$ cat config.mk
export PLATFORM = ihp-sg13g2
export DESIGN_NAME = uart_rx_frame_flat
export DESIGN_NICKNAME = d
export VERILOG_FILES = /design/src/rtl/uart_rx_frame_if.sv /design/src/rtl/uart_rx_frame.sv /design/src/flat_wrapper.sv
export SDC_FILE = /design/constraint.sdc
export NUM_CORES = 1
export LEC_CHECK = 0
export ABC_AREA = 1
export ABC_CLOCK_PERIOD_IN_PS = 1950
export BUFFER_PORTS_ARGS = -buffer_cell sg13g2_buf_2
export CAP_MARGIN = 20
export CELL_PAD_IN_SITES_DETAIL_PLACEMENT = 1
export CELL_PAD_IN_SITES_GLOBAL_PLACEMENT = 2
export CORE_ASPECT_RATIO = 0.8
export CORE_MARGIN = 20
export CORE_UTILIZATION = 38
export DETAILED_ROUTE_END_ITERATION = 8
export PLACE_DENSITY_LB_ADDON = 0.1
export SLEW_MARGIN = 5
export SYNTH_ARGS = -nofsm -noshare
export SYNTH_HDL_FRONTEND = slang
export SYNTH_SLANG_ARGS = --single-unit
$ cat constraint.sdc
create_clock -name i_Clock -period 1.95 [get_ports i_Clock]
set_input_delay 0.195 -clock i_Clock [delete_from_list [all_inputs] [get_ports i_Clock]]
set_output_delay 0.195 -clock i_Clock [all_outputs]
set_load 0.02 [all_outputs]
$ cat src/rtl/uart_rx_frame_if.sv
// Serial-line interface for the 8N1 UART receiver.
// The slave modport is the receiver side. The master modport is the side that
// drives the line and consumes the received bytes.
interface uart_rx_frame_if;
  logic       i_Rx_Serial;
  logic       o_Rx_DV;
  logic [7:0] o_Rx_Byte;
  logic       o_Framing_Err;
  logic       o_Rx_Active;

  modport slave (
    input  i_Rx_Serial,
    output o_Rx_DV,
    output o_Rx_Byte,
    output o_Framing_Err,
    output o_Rx_Active
  );

  modport master (
    output i_Rx_Serial,
    input  o_Rx_DV,
    input  o_Rx_Byte,
    input  o_Framing_Err,
    input  o_Rx_Active
  );
endinterface

$ cat src/rtl/uart_rx_frame.sv
// 8N1 UART receiver, LSB first.
// A two-flop synchroniser feeds a single registered FSM. The FSM finds the
// middle of the start bit, then samples every data bit and the stop bit one
// bit period apart. A valid byte raises a one-cycle DV strobe, and a stop bit
// sampled low raises a one-cycle framing-error strobe.
module uart_rx_frame #(
  parameter int CLKS_PER_BIT = 5208
) (
  input  logic            i_Clock,
  input  logic            i_Reset,
  uart_rx_frame_if.slave  bus
);

  localparam logic [15:0] LAST = 16'(CLKS_PER_BIT - 1);
  localparam logic [15:0] HALF = 16'((CLKS_PER_BIT - 1) / 2);

  typedef enum logic [2:0] {
    IDLE         = 3'd0,
    RX_START_BIT = 3'd1,
    RX_DATA_BITS = 3'd2,
    RX_STOP_BIT  = 3'd3,
    CLEANUP      = 3'd4
  } state_t;

  state_t      state;
  logic        rx_meta;
  logic        rx_s;
  logic [15:0] clock_count;
  logic [2:0]  bit_index;
  logic [7:0]  rx_byte;
  logic        rx_dv;
  logic        framing_err;
  logic        rx_active;

  // Bring the asynchronous line into the clock domain. Both stages reset to
  // the idle level so that reset never looks like a start bit.
  always_ff @(posedge i_Clock) begin
    // NOTE: registers use non-blocking assignment, so every stage captures the
    // value from before the clock edge. This makes a real two-stage pipeline.
    if (i_Reset) begin
      rx_meta <= 1'b1;
      rx_s    <= 1'b1;
    end else begin
      rx_meta <= bus.i_Rx_Serial;
      rx_s    <= rx_meta;
    end
  end

  // Receive FSM with counters, data register and registered outputs.
  always_ff @(posedge i_Clock) begin
    if (i_Reset) begin
      state       <= IDLE;
      clock_count <= '0;
      bit_index   <= '0;
      rx_byte     <= '0;
      rx_dv       <= 1'b0;
      framing_err <= 1'b0;
      rx_active   <= 1'b0;
    end else begin
      // The strobes last one cycle. Only the stop-bit sample raises them.
      rx_dv       <= 1'b0;
      framing_err <= 1'b0;
      case (state)
        IDLE: begin
          clock_count <= '0;
          bit_index   <= '0;
          if (rx_s == 1'b0) begin
            state     <= RX_START_BIT;
            rx_active <= 1'b1;
          end else begin
            rx_active <= 1'b0;
          end
        end

        RX_START_BIT: begin
          if (clock_count != HALF) begin
            clock_count <= clock_count + 16'd1;
          end else if (rx_s == 1'b0) begin
            clock_count <= '0;
            state       <= RX_DATA_BITS;
          end else begin
            // The line went high before mid-bit, so treat it as a glitch.
            state     <= IDLE;
            rx_active <= 1'b0;
          end
        end

        RX_DATA_BITS: begin
          if (clock_count != LAST) begin
            clock_count <= clock_count + 16'd1;
          end else begin
            clock_count        <= '0;
            rx_byte[bit_index] <= rx_s;
            if (bit_index != 3'd7) begin
              bit_index <= bit_index + 3'd1;
            end else begin
              bit_index <= '0;
              state     <= RX_STOP_BIT;
            end
          end
        end

        RX_STOP_BIT: begin
          if (clock_count != LAST) begin
            clock_count <= clock_count + 16'd1;
          end else begin
            // Leave at mid-stop-bit. This gives back-to-back frames half a bit
            // of slack to see the next start edge.
            clock_count <= '0;
            state       <= CLEANUP;
            rx_active   <= 1'b0;
            if (rx_s == 1'b1) rx_dv       <= 1'b1;
            else              framing_err <= 1'b1;
          end
        end

        CLEANUP: begin
          state     <= IDLE;
          rx_active <= 1'b0;
        end

        default: begin
          state       <= IDLE;
          clock_count <= '0;
          bit_index   <= '0;
          rx_active   <= 1'b0;
        end
      endcase
    end
  end

  assign bus.o_Rx_DV       = rx_dv;
  assign bus.o_Rx_Byte     = rx_byte;
  assign bus.o_Framing_Err = framing_err;
  assign bus.o_Rx_Active   = rx_active;

endmodule

$ cat src/flat_wrapper.sv
// flat-port wrapper written by rule: the top's interface ports become plain ports
module uart_rx_frame_flat 
#(
  parameter int CLKS_PER_BIT = 5208
)
  (i_Clock, i_Reset, bus_i_Rx_Serial, bus_o_Rx_DV, bus_o_Rx_Byte, bus_o_Framing_Err, bus_o_Rx_Active);
  uart_rx_frame_if bus_i ();
  input  logic i_Clock;
  input  logic i_Reset;
  input wire logic [$bits(bus_i.i_Rx_Serial)-1:0] bus_i_Rx_Serial;
  output wire logic [$bits(bus_i.o_Rx_DV)-1:0] bus_o_Rx_DV;
  output wire logic [$bits(bus_i.o_Rx_Byte)-1:0] bus_o_Rx_Byte;
  output wire logic [$bits(bus_i.o_Framing_Err)-1:0] bus_o_Framing_Err;
  output wire logic [$bits(bus_i.o_Rx_Active)-1:0] bus_o_Rx_Active;
  assign bus_i.i_Rx_Serial = bus_i_Rx_Serial;
  assign bus_o_Rx_DV = bus_i.o_Rx_DV;
  assign bus_o_Rx_Byte = bus_i.o_Rx_Byte;
  assign bus_o_Framing_Err = bus_i.o_Framing_Err;
  assign bus_o_Rx_Active = bus_i.o_Rx_Active;
  uart_rx_frame #(.CLKS_PER_BIT(CLKS_PER_BIT)) u_core (.i_Clock(i_Clock), .i_Reset(i_Reset), .bus(bus_i));
endmodule
==> summary.md, run 1 <==
| Metric | Value |
|---|---|
| Port buffer count | `13` |
| Pwr Total | `1.38 mW` |
| Setup WS post-layout | `0.267 ns` |
| Total clock buffers created by CTS | `9` |
| Hold Crit Class | `in -> reg` |
| R2R setup slack | `0.27 ns` |
| Mapped cell area | `3410 µm²` |
| Final Hold Fails | `0` |
| Post-synthesis cell type count | `23` |
| Most frequent cells in the layout | `38 x inv_1, 36 x nor2_1, 35 x dfrbpq_1, 35 x tiehi, 33 x nand2_1` |
| Pleak | `258 nW` |
| Multi-input logic area | `1460 µm²` |
| CP Capture Type | `flop` |
| RSZ-0062 raised after global routing | `false` |
| Remaining Overflow, GRT | `0` |
| Chip Width | `146 µm` |
| Vias/cell | `5.72` |
| Highest routed metal layer | `Metal4` |
| Die footprint | `18200 µm²` |
| Status | `complete, no violations` |
| Postcts setup bufs | `0` |
| Leading cell type in the layout, fill and taps excluded | `inv_1` |
| Share of layout cells above drive strength 1 | `9.27%` |
| IO Pins | `14` |
| Placed Instances | `288` |
| Initial Util | `40.6%` |
| Metal4 wire len | `67 µm` |
| ANT cells | `0` |
| Tap cells | `0` |
| CP Cell Sequence | `inv_1 > nor3_2 > nand4_1 > nor3_2 > nand3_1 > nor3_1 > nand3_1 > nand2_1 > nand2_1 > nor2b_1 > nor2_1` |
| Synth Register Bits | `35` |
| Nets | `302` |
| Gr usage total | `5.37%` |
| Metal2 Wirelength | `3270 µm` |
| Std cell rows | `21` |
| Predominant post-synthesis flop cell | `dfrbpq_1` |
| WHS Endpoint | `u_core.rx_meta` |
| FF-to-FF path depth | `11` |
| Die H | `125 µm` |
| Max-cap violations | `0` |
| Power Density | `349 nW/µm²` |
| Yosys top cell area share | `50.3%` |
| DR WL/cell | `22.1 µm` |
| Post-place setup slack | `0.283 ns` |
| Cells resized by post-CTS repair | `0` |
| Dpl hpwl | `5340 µm` |
| DRT Pass-1 Iters | `4` |
| WP buf/inv | `1` |
| Maximum VDD drop | `0.00264 V` |
| Starting DRT DRC Count | `60` |
| Synth area leaders | `dfrbpq_1 50%, nor2_1 7.7%, nand2_1 7.0%` |
| Worst-path clk slew | `0.04 ns` |
| Worst reg2reg startpoint | `u_core.clock_count[3]` |
| Final GP Congestion | `0.471` |
| Setup TNS | `0 ns` |
| Drt drc | `0` |
| Clk sinks | `35` |
| Min Tclk post-route | `1.68 ns` |
| FF/Latch Area | `1710 µm²` |
| Final period util | `86.3%` |
| Pins over their fanout limit | `0` |
| Syn Inst Count | `237` |
| CTS max path bufs | `2` |
| Hold Crit Depth | `2` |
| Dpl cell area | `3790 µm²` |
| Reg2reg end | `u_core.clock_count[15]` |
| Initial antenna violation count | `0` |
| Fill cell count | `618` |
| WP data arrival | `1.79 ns` |
| Fin cells | `302` |
| Worst-Skew Late Latency | `0.22 ns` |
| Leading area contributor after synthesis | `dfrbpq_1` |
| Max FO, Critical Path | `5` |
| Placeable Area | `8380 µm²` |
| Routed via count | `1726` |
| YS warnings | `1` |
| Root Buffer Master | `buf_4` |
| Hold-fix buffers, CTS | `0` |
| Finished Core Util | `47.1%` |
| Area growth, synth to finish | `16.0%` |
| Vias in the first global route | `1874` |
| Largest net degree at the start of global routing | `9` |
| Metal3 wire length | `3340 µm` |
| Highest Clock Rate | `0.594 GHz` |
| Crit Path Category | `reg -> reg` |
| Setup Viol. Count Final | `0` |
| Final setup skew | `0.00436 ns` |
| Worst slew pin tran | `0.323 ns` |
| Crit start category | `flop` |
| Hold Startpoint | `bus_i_Rx_Serial` |
| Clock tree from TritonCTS | `done` |
| Final slew viol count | `0` |
| Critical-path top delay cell | `nand4_1` |
| Slew headroom | `87.1%` |
| CP peak stage delay | `0.26 ns` |
| First-pass GRT wire length | `11100 µm` |
| Seq/Total Area, Yosys | `50.3%` |
| Mean post-synth cell area | `14.4 µm²` |
| Top delay family on crit path | `simple AND/OR/NAND/NOR gates` |
| Hold slack final | `0.129 ns` |
| Final Instance Area | `3950 µm²` |
| CP required | `2.06 ns` |
| H-Tree Depth | `3` |
| Final wirelength | `6680 µm` |
| Routed Antenna Nets | `0` |
==> synthesized netlist by cell type (all sizes together) (4+ instances only) <==
cell type  instances
a22oi              5
o21ai              6
nand2             34
nand4              6
nand2b             4
buf                4
a21oi             23
inv               34
dfrbpq            35
nor2              36
nand3              7
a221oi             5
nor3              23
nor4               5
==> report_power, final <==
part / switching [mW] / internal (mW)
logic: 0.0350 / 0.0134
registers: 0.00392 / 0.972
clock network: 0.177 / 0.177
==> area by class of cell <==
cell class,instances,area share (%)
tie cells,35,6.43
clock buffers,9,3.31
flip-flops and latches,35,43.4
inverters,34,4.73
clock inverters,5,0.689
repair buffers,21,4.50
multi-input cells,163,37.0
==> metal layers <==
layer   GRT usage [%]  up-vias
Metal2           12.2      799
Metal3           9.55       16
Metal4              0        0
Metal5              0        -
Metal1              -      911
==> cells by family (layout without fill, tap and decap cells) <==
| logic type | after synthesis | count (layout) | synth area share (%) |
|---|---|---|---|
| simple gates | 121 | 121 | 30.1 |
| other cells | 1 | 35 | 0.213 |
| compound gates | 39 | 39 | 11.4 |
| buf+inv | 38 | 69 | 6.60 |
| xor+xnor | 3 | 3 | 1.28 |
| flops | 35 | 35 | 50.3 |
==> state kept, by name (all words and copies together), names as in the netlist <==
| signal | flops |
|---|---|
| u_core.bit_index | 3 |
| u_core.state | 3 |
| u_core.bus.o_Framing_Err | 1 |
| u_core.rx_s | 1 |
| u_core.clock_count | 16 |
| u_core.rx_meta | 1 |
| u_core.bus.o_Rx_Byte | 8 |
| u_core.bus.o_Rx_Active | 1 |
| u_core.bus.o_Rx_DV | 1 |
==> worst reg2reg max path: cells and delay by family, from the launching register on <==
kind | cells | stage delay [ns]
buffers and inverters | 1 | 0.08
AND/OR/NAND/NOR | 10 | 1.27
flip-flops | 1 | 0.23
==> how the worst max path moves through the flow <==
stage / start / end / slack [ns] / cells after the start
global placement: u_core.clock_count[3] / u_core.clock_count[15] / 0.25 / 11
global route: u_core.clock_count[3] / u_core.clock_count[15] / 0.06 / 11
finish: u_core.clock_count[3] / u_core.clock_count[15] / 0.27 / 11
CTS: u_core.clock_count[3] / u_core.clock_count[15] / 0.27 / 11
floorplan: u_core.clock_count[3] / u_core.clock_count[15] / 0.58 / 10
detailed placement: u_core.clock_count[3] / u_core.clock_count[15] / 0.28 / 11
Power figures use the tool's default switching activity.
==> inputs of run 2 (changes only) <==
--- a/config.mk
+++ b/config.mk
@@ -14,6 +14,7 @@
 export CORE_ASPECT_RATIO = 0.8
 export CORE_MARGIN = 20
 export CORE_UTILIZATION = 38
+export CTS_BUF_LIST = sg13g2_buf_16
 export DETAILED_ROUTE_END_ITERATION = 8
 export PLACE_DENSITY_LB_ADDON = 0.1
 export SLEW_MARGIN = 5
==> summary.md, run 2 (synthesis gave the netlist of run 1 again) <==
| Metric | Value |
|---|---|
| Final GP Congestion | `0.471 (unchanged)` |
| Tap cells | `0 (unchanged)` |
| WP data arrival | `1.73 ns (was 1.79 ns)` |
| Leading cell type in the layout, fill and taps excluded | `inv_1 (unchanged)` |
| Initial antenna violation count | `0 (unchanged)` |
| IO Pins | `14 (unchanged)` |
| H-Tree Depth | `3 (unchanged)` |
| Std cell rows | `21 (unchanged)` |
| Die H | `125 µm (unchanged)` |
| Final Hold Fails | `0 (unchanged)` |
| Status | `complete, no violations (unchanged)` |
| Die footprint | `18200 µm² (unchanged)` |
| Pins over their fanout limit | `0 (unchanged)` |
| CP required | `1.99 ns (was 2.06 ns)` |
| Final wirelength | `6710 µm (was 6680 µm)` |
| Highest Clock Rate | `0.592 GHz (was 0.594 GHz)` |
| Hold Crit Class | `in -> reg (unchanged)` |
| Worst-path clk slew | `0.02 ns (was 0.04 ns)` |
| DR WL/cell | `22.2 µm (was 22.1 µm)` |
| Final period util | `86.6% (was 86.3%)` |
| Cells resized by post-CTS repair | `0 (unchanged)` |
| FF-to-FF path depth | `11 (unchanged)` |
| CP Capture Type | `flop (unchanged)` |
| Power Density | `464 nW/µm² (was 349 nW/µm²)` |
| Slew headroom | `87.3% (was 87.1%)` |
| Chip Width | `146 µm (unchanged)` |
| Largest net degree at the start of global routing | `9 (unchanged)` |
| CTS max path bufs | `2 (unchanged)` |
| Clk sinks | `35 (unchanged)` |
| Worst slew pin tran | `0.319 ns (was 0.323 ns)` |
| ANT cells | `0 (unchanged)` |
| Root Buffer Master | `buf_16 (was buf_4)` |
| Nets | `302 (unchanged)` |
| Starting DRT DRC Count | `62 (was 60)` |
| Setup TNS | `0 ns (unchanged)` |
| Vias in the first global route | `1885 (was 1874)` |
| Vias/cell | `5.69 (was 5.72)` |
| Area growth, synth to finish | `24.1% (was 16.0%)` |
| Number of flip-flops under the largest register name | `16 (unchanged)` |
| RSZ-0062 raised after global routing | `false (unchanged)` |
| Port buffer count | `13 (unchanged)` |
| Worst-Skew Late Latency | `0.16 ns (was 0.22 ns)` |
| Setup Viol. Count Final | `0 (unchanged)` |
| Hold Crit Depth | `2 (unchanged)` |
| Dpl hpwl | `5340 µm (unchanged)` |
| Hold-fix buffers, CTS | `0 (unchanged)` |
| Pwr Total | `1.96 mW (was 1.38 mW)` |
| First-pass GRT wire length | `11100 µm (about the same)` |
| Max-cap violations | `0 (unchanged)` |
| Max FO, Critical Path | `5 (unchanged)` |
| Placeable Area | `8380 µm² (unchanged)` |
| Final setup skew | `0.00291 ns (was 0.00436 ns)` |
| Routed Antenna Nets | `0 (unchanged)` |
| Maximum VDD drop | `0.00406 V (was 0.00264 V)` |
| Crit start category | `flop (unchanged)` |
| Initial Util | `40.6% (unchanged)` |
| Drt drc | `0 (unchanged)` |
| Most frequent cells in the layout | `38 x inv_1, 36 x nor2_1, 35 x dfrbpq_1, 35 x tiehi, 33 x nand2_1 (unchanged)` |
| Routed via count | `1719 (was 1726)` |
| Pleak | `250 nW (was 258 nW)` |
| Final slew viol count | `0 (unchanged)` |
| Postcts setup bufs | `0 (unchanged)` |
| Remaining Overflow, GRT | `0 (unchanged)` |
| Min Tclk post-route | `1.69 ns (was 1.68 ns)` |
| DRT Pass-1 Iters | `4 (unchanged)` |
| Total clock buffers created by CTS | `9 (unchanged)` |
| Biggest register | `u_core.clock_count (unchanged)` |
| Share of layout cells above drive strength 1 | `9.27% (unchanged)` |
| Gr usage total | `5.35% (was 5.37%)` |
| Crit Path Category | `reg -> reg (unchanged)` |
| Clock tree from TritonCTS | `done (unchanged)` |
-- run 2: layout make-up --
cell class | count | area [µm²]
Multi-Input combinational cell | 163 | 1460
Timing Repair Buffer | 21 | 178
Clock buffer | 9 | 408
Tie cell | 35 | 254
Clock inverter | 5 | 27.2
Fill cell | 597 | 4150
Inverter | 34 | 187
Sequential cell | 35 | 1710
-- run 2: per-stage QoR --
step / std cells / worst slack, ns / utilization (%) / area, µm² / hold WS, ns
finish: 302 / 0.261 / 50.5 / 4230 / 0.193
global route: 302 / 0.0767 / 50.5 / 4230 / 0.178
CTS: 302 / 0.281 / 50.5 / 4230 / 0.178
detailed placement: 288 / 0.283 / 45.3 / 3790 / 0.276
global placement: 288 / 0.255 / 45.3 / 3790 / 0.255
floorplan: 271 / 0.585 / - / 3650 / 0.253
-- run 2: final timing paths --
| check | from | end | slack, ns |
|---|---|---|---|
| worst max-delay path | u_core.clock_count[3] | u_core.clock_count[15] | 0.26 |
| worst min-delay path | bus_i_Rx_Serial | u_core.rx_meta | 0.19 |
| worst max register to register | u_core.clock_count[3] | u_core.clock_count[15] | 0.26 |
| worst min register to register | u_core.rx_meta | u_core.rx_s | 0.28 |
-- run 2: metal layers --
layer   track usage, %  wire (µm)
Metal4               0         80
Metal5               0          0
Metal3            9.55       3340
Metal2            12.2       3280
-- run 2: worst max-delay path: stages, from the launching register on --
cell and delay, ns:
dfrbpq_1 0.22, inv_1 0.08, nor3_2 0.13, nand4_1 0.26, nor3_2 0.18, nand3_1 0.20
nor3_1 0.16, nand3_1 0.11, nand2_1 0.06, nand2_1 0.07, nor2b_1 0.07, nor2_1 0.04
-- run 2: report_power, final --
group	switching, mW	internal [mW]
sequential	0.00386	0.977
combinational	0.0354	0.0134
clock	0.256	0.677
total	0.295	1.67
==> inputs of run 3 (changes only) <==
--- a/config.mk
+++ b/config.mk
@@ -8,7 +8,7 @@
 export ABC_AREA = 1
 export ABC_CLOCK_PERIOD_IN_PS = 1950
 export BUFFER_PORTS_ARGS = -buffer_cell sg13g2_buf_2
-export CAP_MARGIN = 20
+export CAP_MARGIN = 40
 export CELL_PAD_IN_SITES_DETAIL_PLACEMENT = 1
 export CELL_PAD_IN_SITES_GLOBAL_PLACEMENT = 2
 export CORE_ASPECT_RATIO = 0.8
@@ -17,6 +17,7 @@
 export CTS_BUF_LIST = sg13g2_buf_16
 export DETAILED_ROUTE_END_ITERATION = 8
 export PLACE_DENSITY_LB_ADDON = 0.1
+export REMOVE_ABC_BUFFERS = 1
 export SLEW_MARGIN = 5
 export SYNTH_ARGS = -nofsm -noshare
 export SYNTH_HDL_FRONTEND = slang
==> summary.md, run 3 (synthesis gave the netlist of run 1 again) <==
| Metric | Value |
|---|---|
| Remaining Overflow, GRT | `0 (unchanged)` |
| Setup Viol. Count Final | `0 (unchanged)` |
| Area growth, synth to finish | `23.6% (was 24.1%)` |
| Drt drc | `0 (unchanged)` |
| Initial Util | `40.6% (unchanged)` |
| DR WL/cell | `22.0 µm (was 22.2 µm)` |
| Placeable Area | `8380 µm² (unchanged)` |
| Vias in the first global route | `1884 (was 1885)` |
| Die footprint | `18200 µm² (unchanged)` |
| FF/Latch Area | `1710 µm² (unchanged)` |
| Initial antenna violation count | `0 (unchanged)` |
| Power Density | `466 nW/µm² (was 464 nW/µm²)` |
| Dpl hpwl | `5280 µm (was 5340 µm)` |
| Hold slack final | `0.194 ns (was 0.193 ns)` |
| Final GP Congestion | `0.477 (was 0.471)` |
| Share of layout cells above drive strength 1 | `9.00% (was 9.27%)` |
| Finished Core Util | `50.3% (was 50.5%)` |
| Crit start category | `flop (unchanged)` |
| Gr usage total | `5.45% (was 5.35%)` |
| Maximum VDD drop | `0.00647 V (was 0.00406 V)` |
| Worst-Skew Late Latency | `0.16 ns (about the same)` |
| First-pass GRT wire length | `11200 µm (was 11100 µm)` |
| Multi-input logic area | `1460 µm² (unchanged)` |
| Largest net degree at the start of global routing | `9 (unchanged)` |
| Final wirelength | `6600 µm (was 6710 µm)` |
| Status | `complete, no violations (unchanged)` |
| Setup TNS | `0 ns (unchanged)` |
| Root Buffer Master | `buf_16 (unchanged)` |
| Highest Clock Rate | `0.583 GHz (was 0.592 GHz)` |
| DRT Pass-1 Iters | `4 (unchanged)` |
| Tap cells | `0 (unchanged)` |
| RSZ-0062 raised after global routing | `false (unchanged)` |
| Number of flip-flops under the largest register name | `16 (unchanged)` |
| Biggest register | `u_core.clock_count (unchanged)` |
| Std cell rows | `21 (unchanged)` |
| Pins over their fanout limit | `0 (unchanged)` |
| Final slew viol count | `0 (unchanged)` |
| Max-cap violations | `0 (unchanged)` |
| Clock tree from TritonCTS | `done (unchanged)` |
| Starting DRT DRC Count | `47 (was 62)` |
| Cells resized by post-CTS repair | `0 (unchanged)` |
| CTS max path bufs | `2 (unchanged)` |
| Leading cell type in the layout, fill and taps excluded | `inv_1 (unchanged)` |
| Chip Width | `146 µm (unchanged)` |
| Setup WS post-layout | `0.236 ns (was 0.261 ns)` |
| CP Capture Type | `flop (unchanged)` |
| Routed via count | `1656 (was 1719)` |
| Clk sinks | `35 (unchanged)` |
| Slew headroom | `84.6% (was 87.3%)` |
| Fin cells | `300 (was 302)` |
| Nets | `300 (was 302)` |
| Final period util | `87.9% (was 86.6%)` |
| IO Pins | `14 (unchanged)` |
| Crit Path Category | `reg -> reg (unchanged)` |
| Hold Crit Class | `in -> reg (unchanged)` |
| Port buffer count | `13 (unchanged)` |
| H-Tree Depth | `3 (unchanged)` |
| Worst-path clk slew | `0.02 ns (about the same)` |
| Final Hold Fails | `0 (unchanged)` |
| CP required | `1.99 ns (about the same)` |
| Die H | `125 µm (unchanged)` |
| Final setup skew | `0.00239 ns (was 0.00291 ns)` |
| Most frequent cells in the layout | `38 x inv_1, 36 x nor2_1, 35 x dfrbpq_1, 35 x tiehi, 33 x nand2_1 (unchanged)` |
| Hold-fix buffers, CTS | `0 (unchanged)` |
| Postcts setup bufs | `0 (unchanged)` |
| Post-place setup slack | `0.217 ns (was 0.283 ns)` |
| ANT cells | `0 (unchanged)` |
| WP data arrival | `1.76 ns (was 1.73 ns)` |
| Fill cell count | `598 (was 597)` |
| Routed Antenna Nets | `0 (unchanged)` |
| Vias/cell | `5.52 (was 5.69)` |
| Pleak | `251 nW (was 250 nW)` |
| Min Tclk post-route | `1.71 ns (was 1.69 ns)` |
| Total clock buffers created by CTS | `9 (unchanged)` |
| Placed Instances | `286 (was 288)` |
| Max FO, Critical Path | `5 (unchanged)` |
| Worst slew pin tran | `0.387 ns (was 0.319 ns)` |
run 3: cell types whose count changed in the layout (fill, tap and decap cells not counted):
cell,before,now
buf_1,7,6
buf_2,14,13
run 3: area by class of cell:
type / count / area share (%)
Clock buffer: 9 / 9.69
Clock inverter: 5 / 0.646
Inverter: 34 / 4.44
Multi-Input combinational cell: 163 / 34.7
Sequential cell: 35 / 40.7
Tie cell: 35 / 6.03
Timing Repair Buffer: 19 / 3.83
run 3: power by group:
part	switching (mW)	total (mW)	internal, mW
Clock	0.255	0.932	0.677
Sequential	0.00383	0.981	0.977
Combinational	0.0356	0.0488	0.0132
run 3: worst paths after layout:
kind / startpoint / end / slack (ns) / cells past startpoint
max: u_core.clock_count[3] / u_core.clock_count[15] / 0.24 / 10
min: i_Reset / u_core.state[1] / 0.19 / 2
max reg2reg: u_core.clock_count[3] / u_core.clock_count[15] / 0.24 / 10
min reg2reg: u_core.rx_meta / u_core.rx_s / 0.26 / 1
run 3: metrics by stage:
stage                     power [mW]  area [µm²]
after global routing            2.01        4210
final                           1.96        4210
after global placement          1.04        3780
after detailed placement        1.04        3780
after CTS                       1.98        4210
after floorplan                 1.02        3620
run 3: metal layers:
layer	vias to the layer above	wire length, µm	GRT usage [%]
Metal1	916	-	-
Metal2	734	3270	12.2
Metal3	6	3320	9.85
Metal4	0	14	0
Metal5	-	0	0
run 3: worst max-delay path, stage by stage (launching register included):
cell      delay (ns)
dfrbpq_1        0.23
inv_1           0.08
nor3_2          0.14
nand4_1         0.27
nor3_2          0.19
nand4_1         0.26
nor3_2          0.17
nand3_1         0.10
nand2_1         0.05
nand2_1         0.05
nor2_1          0.06
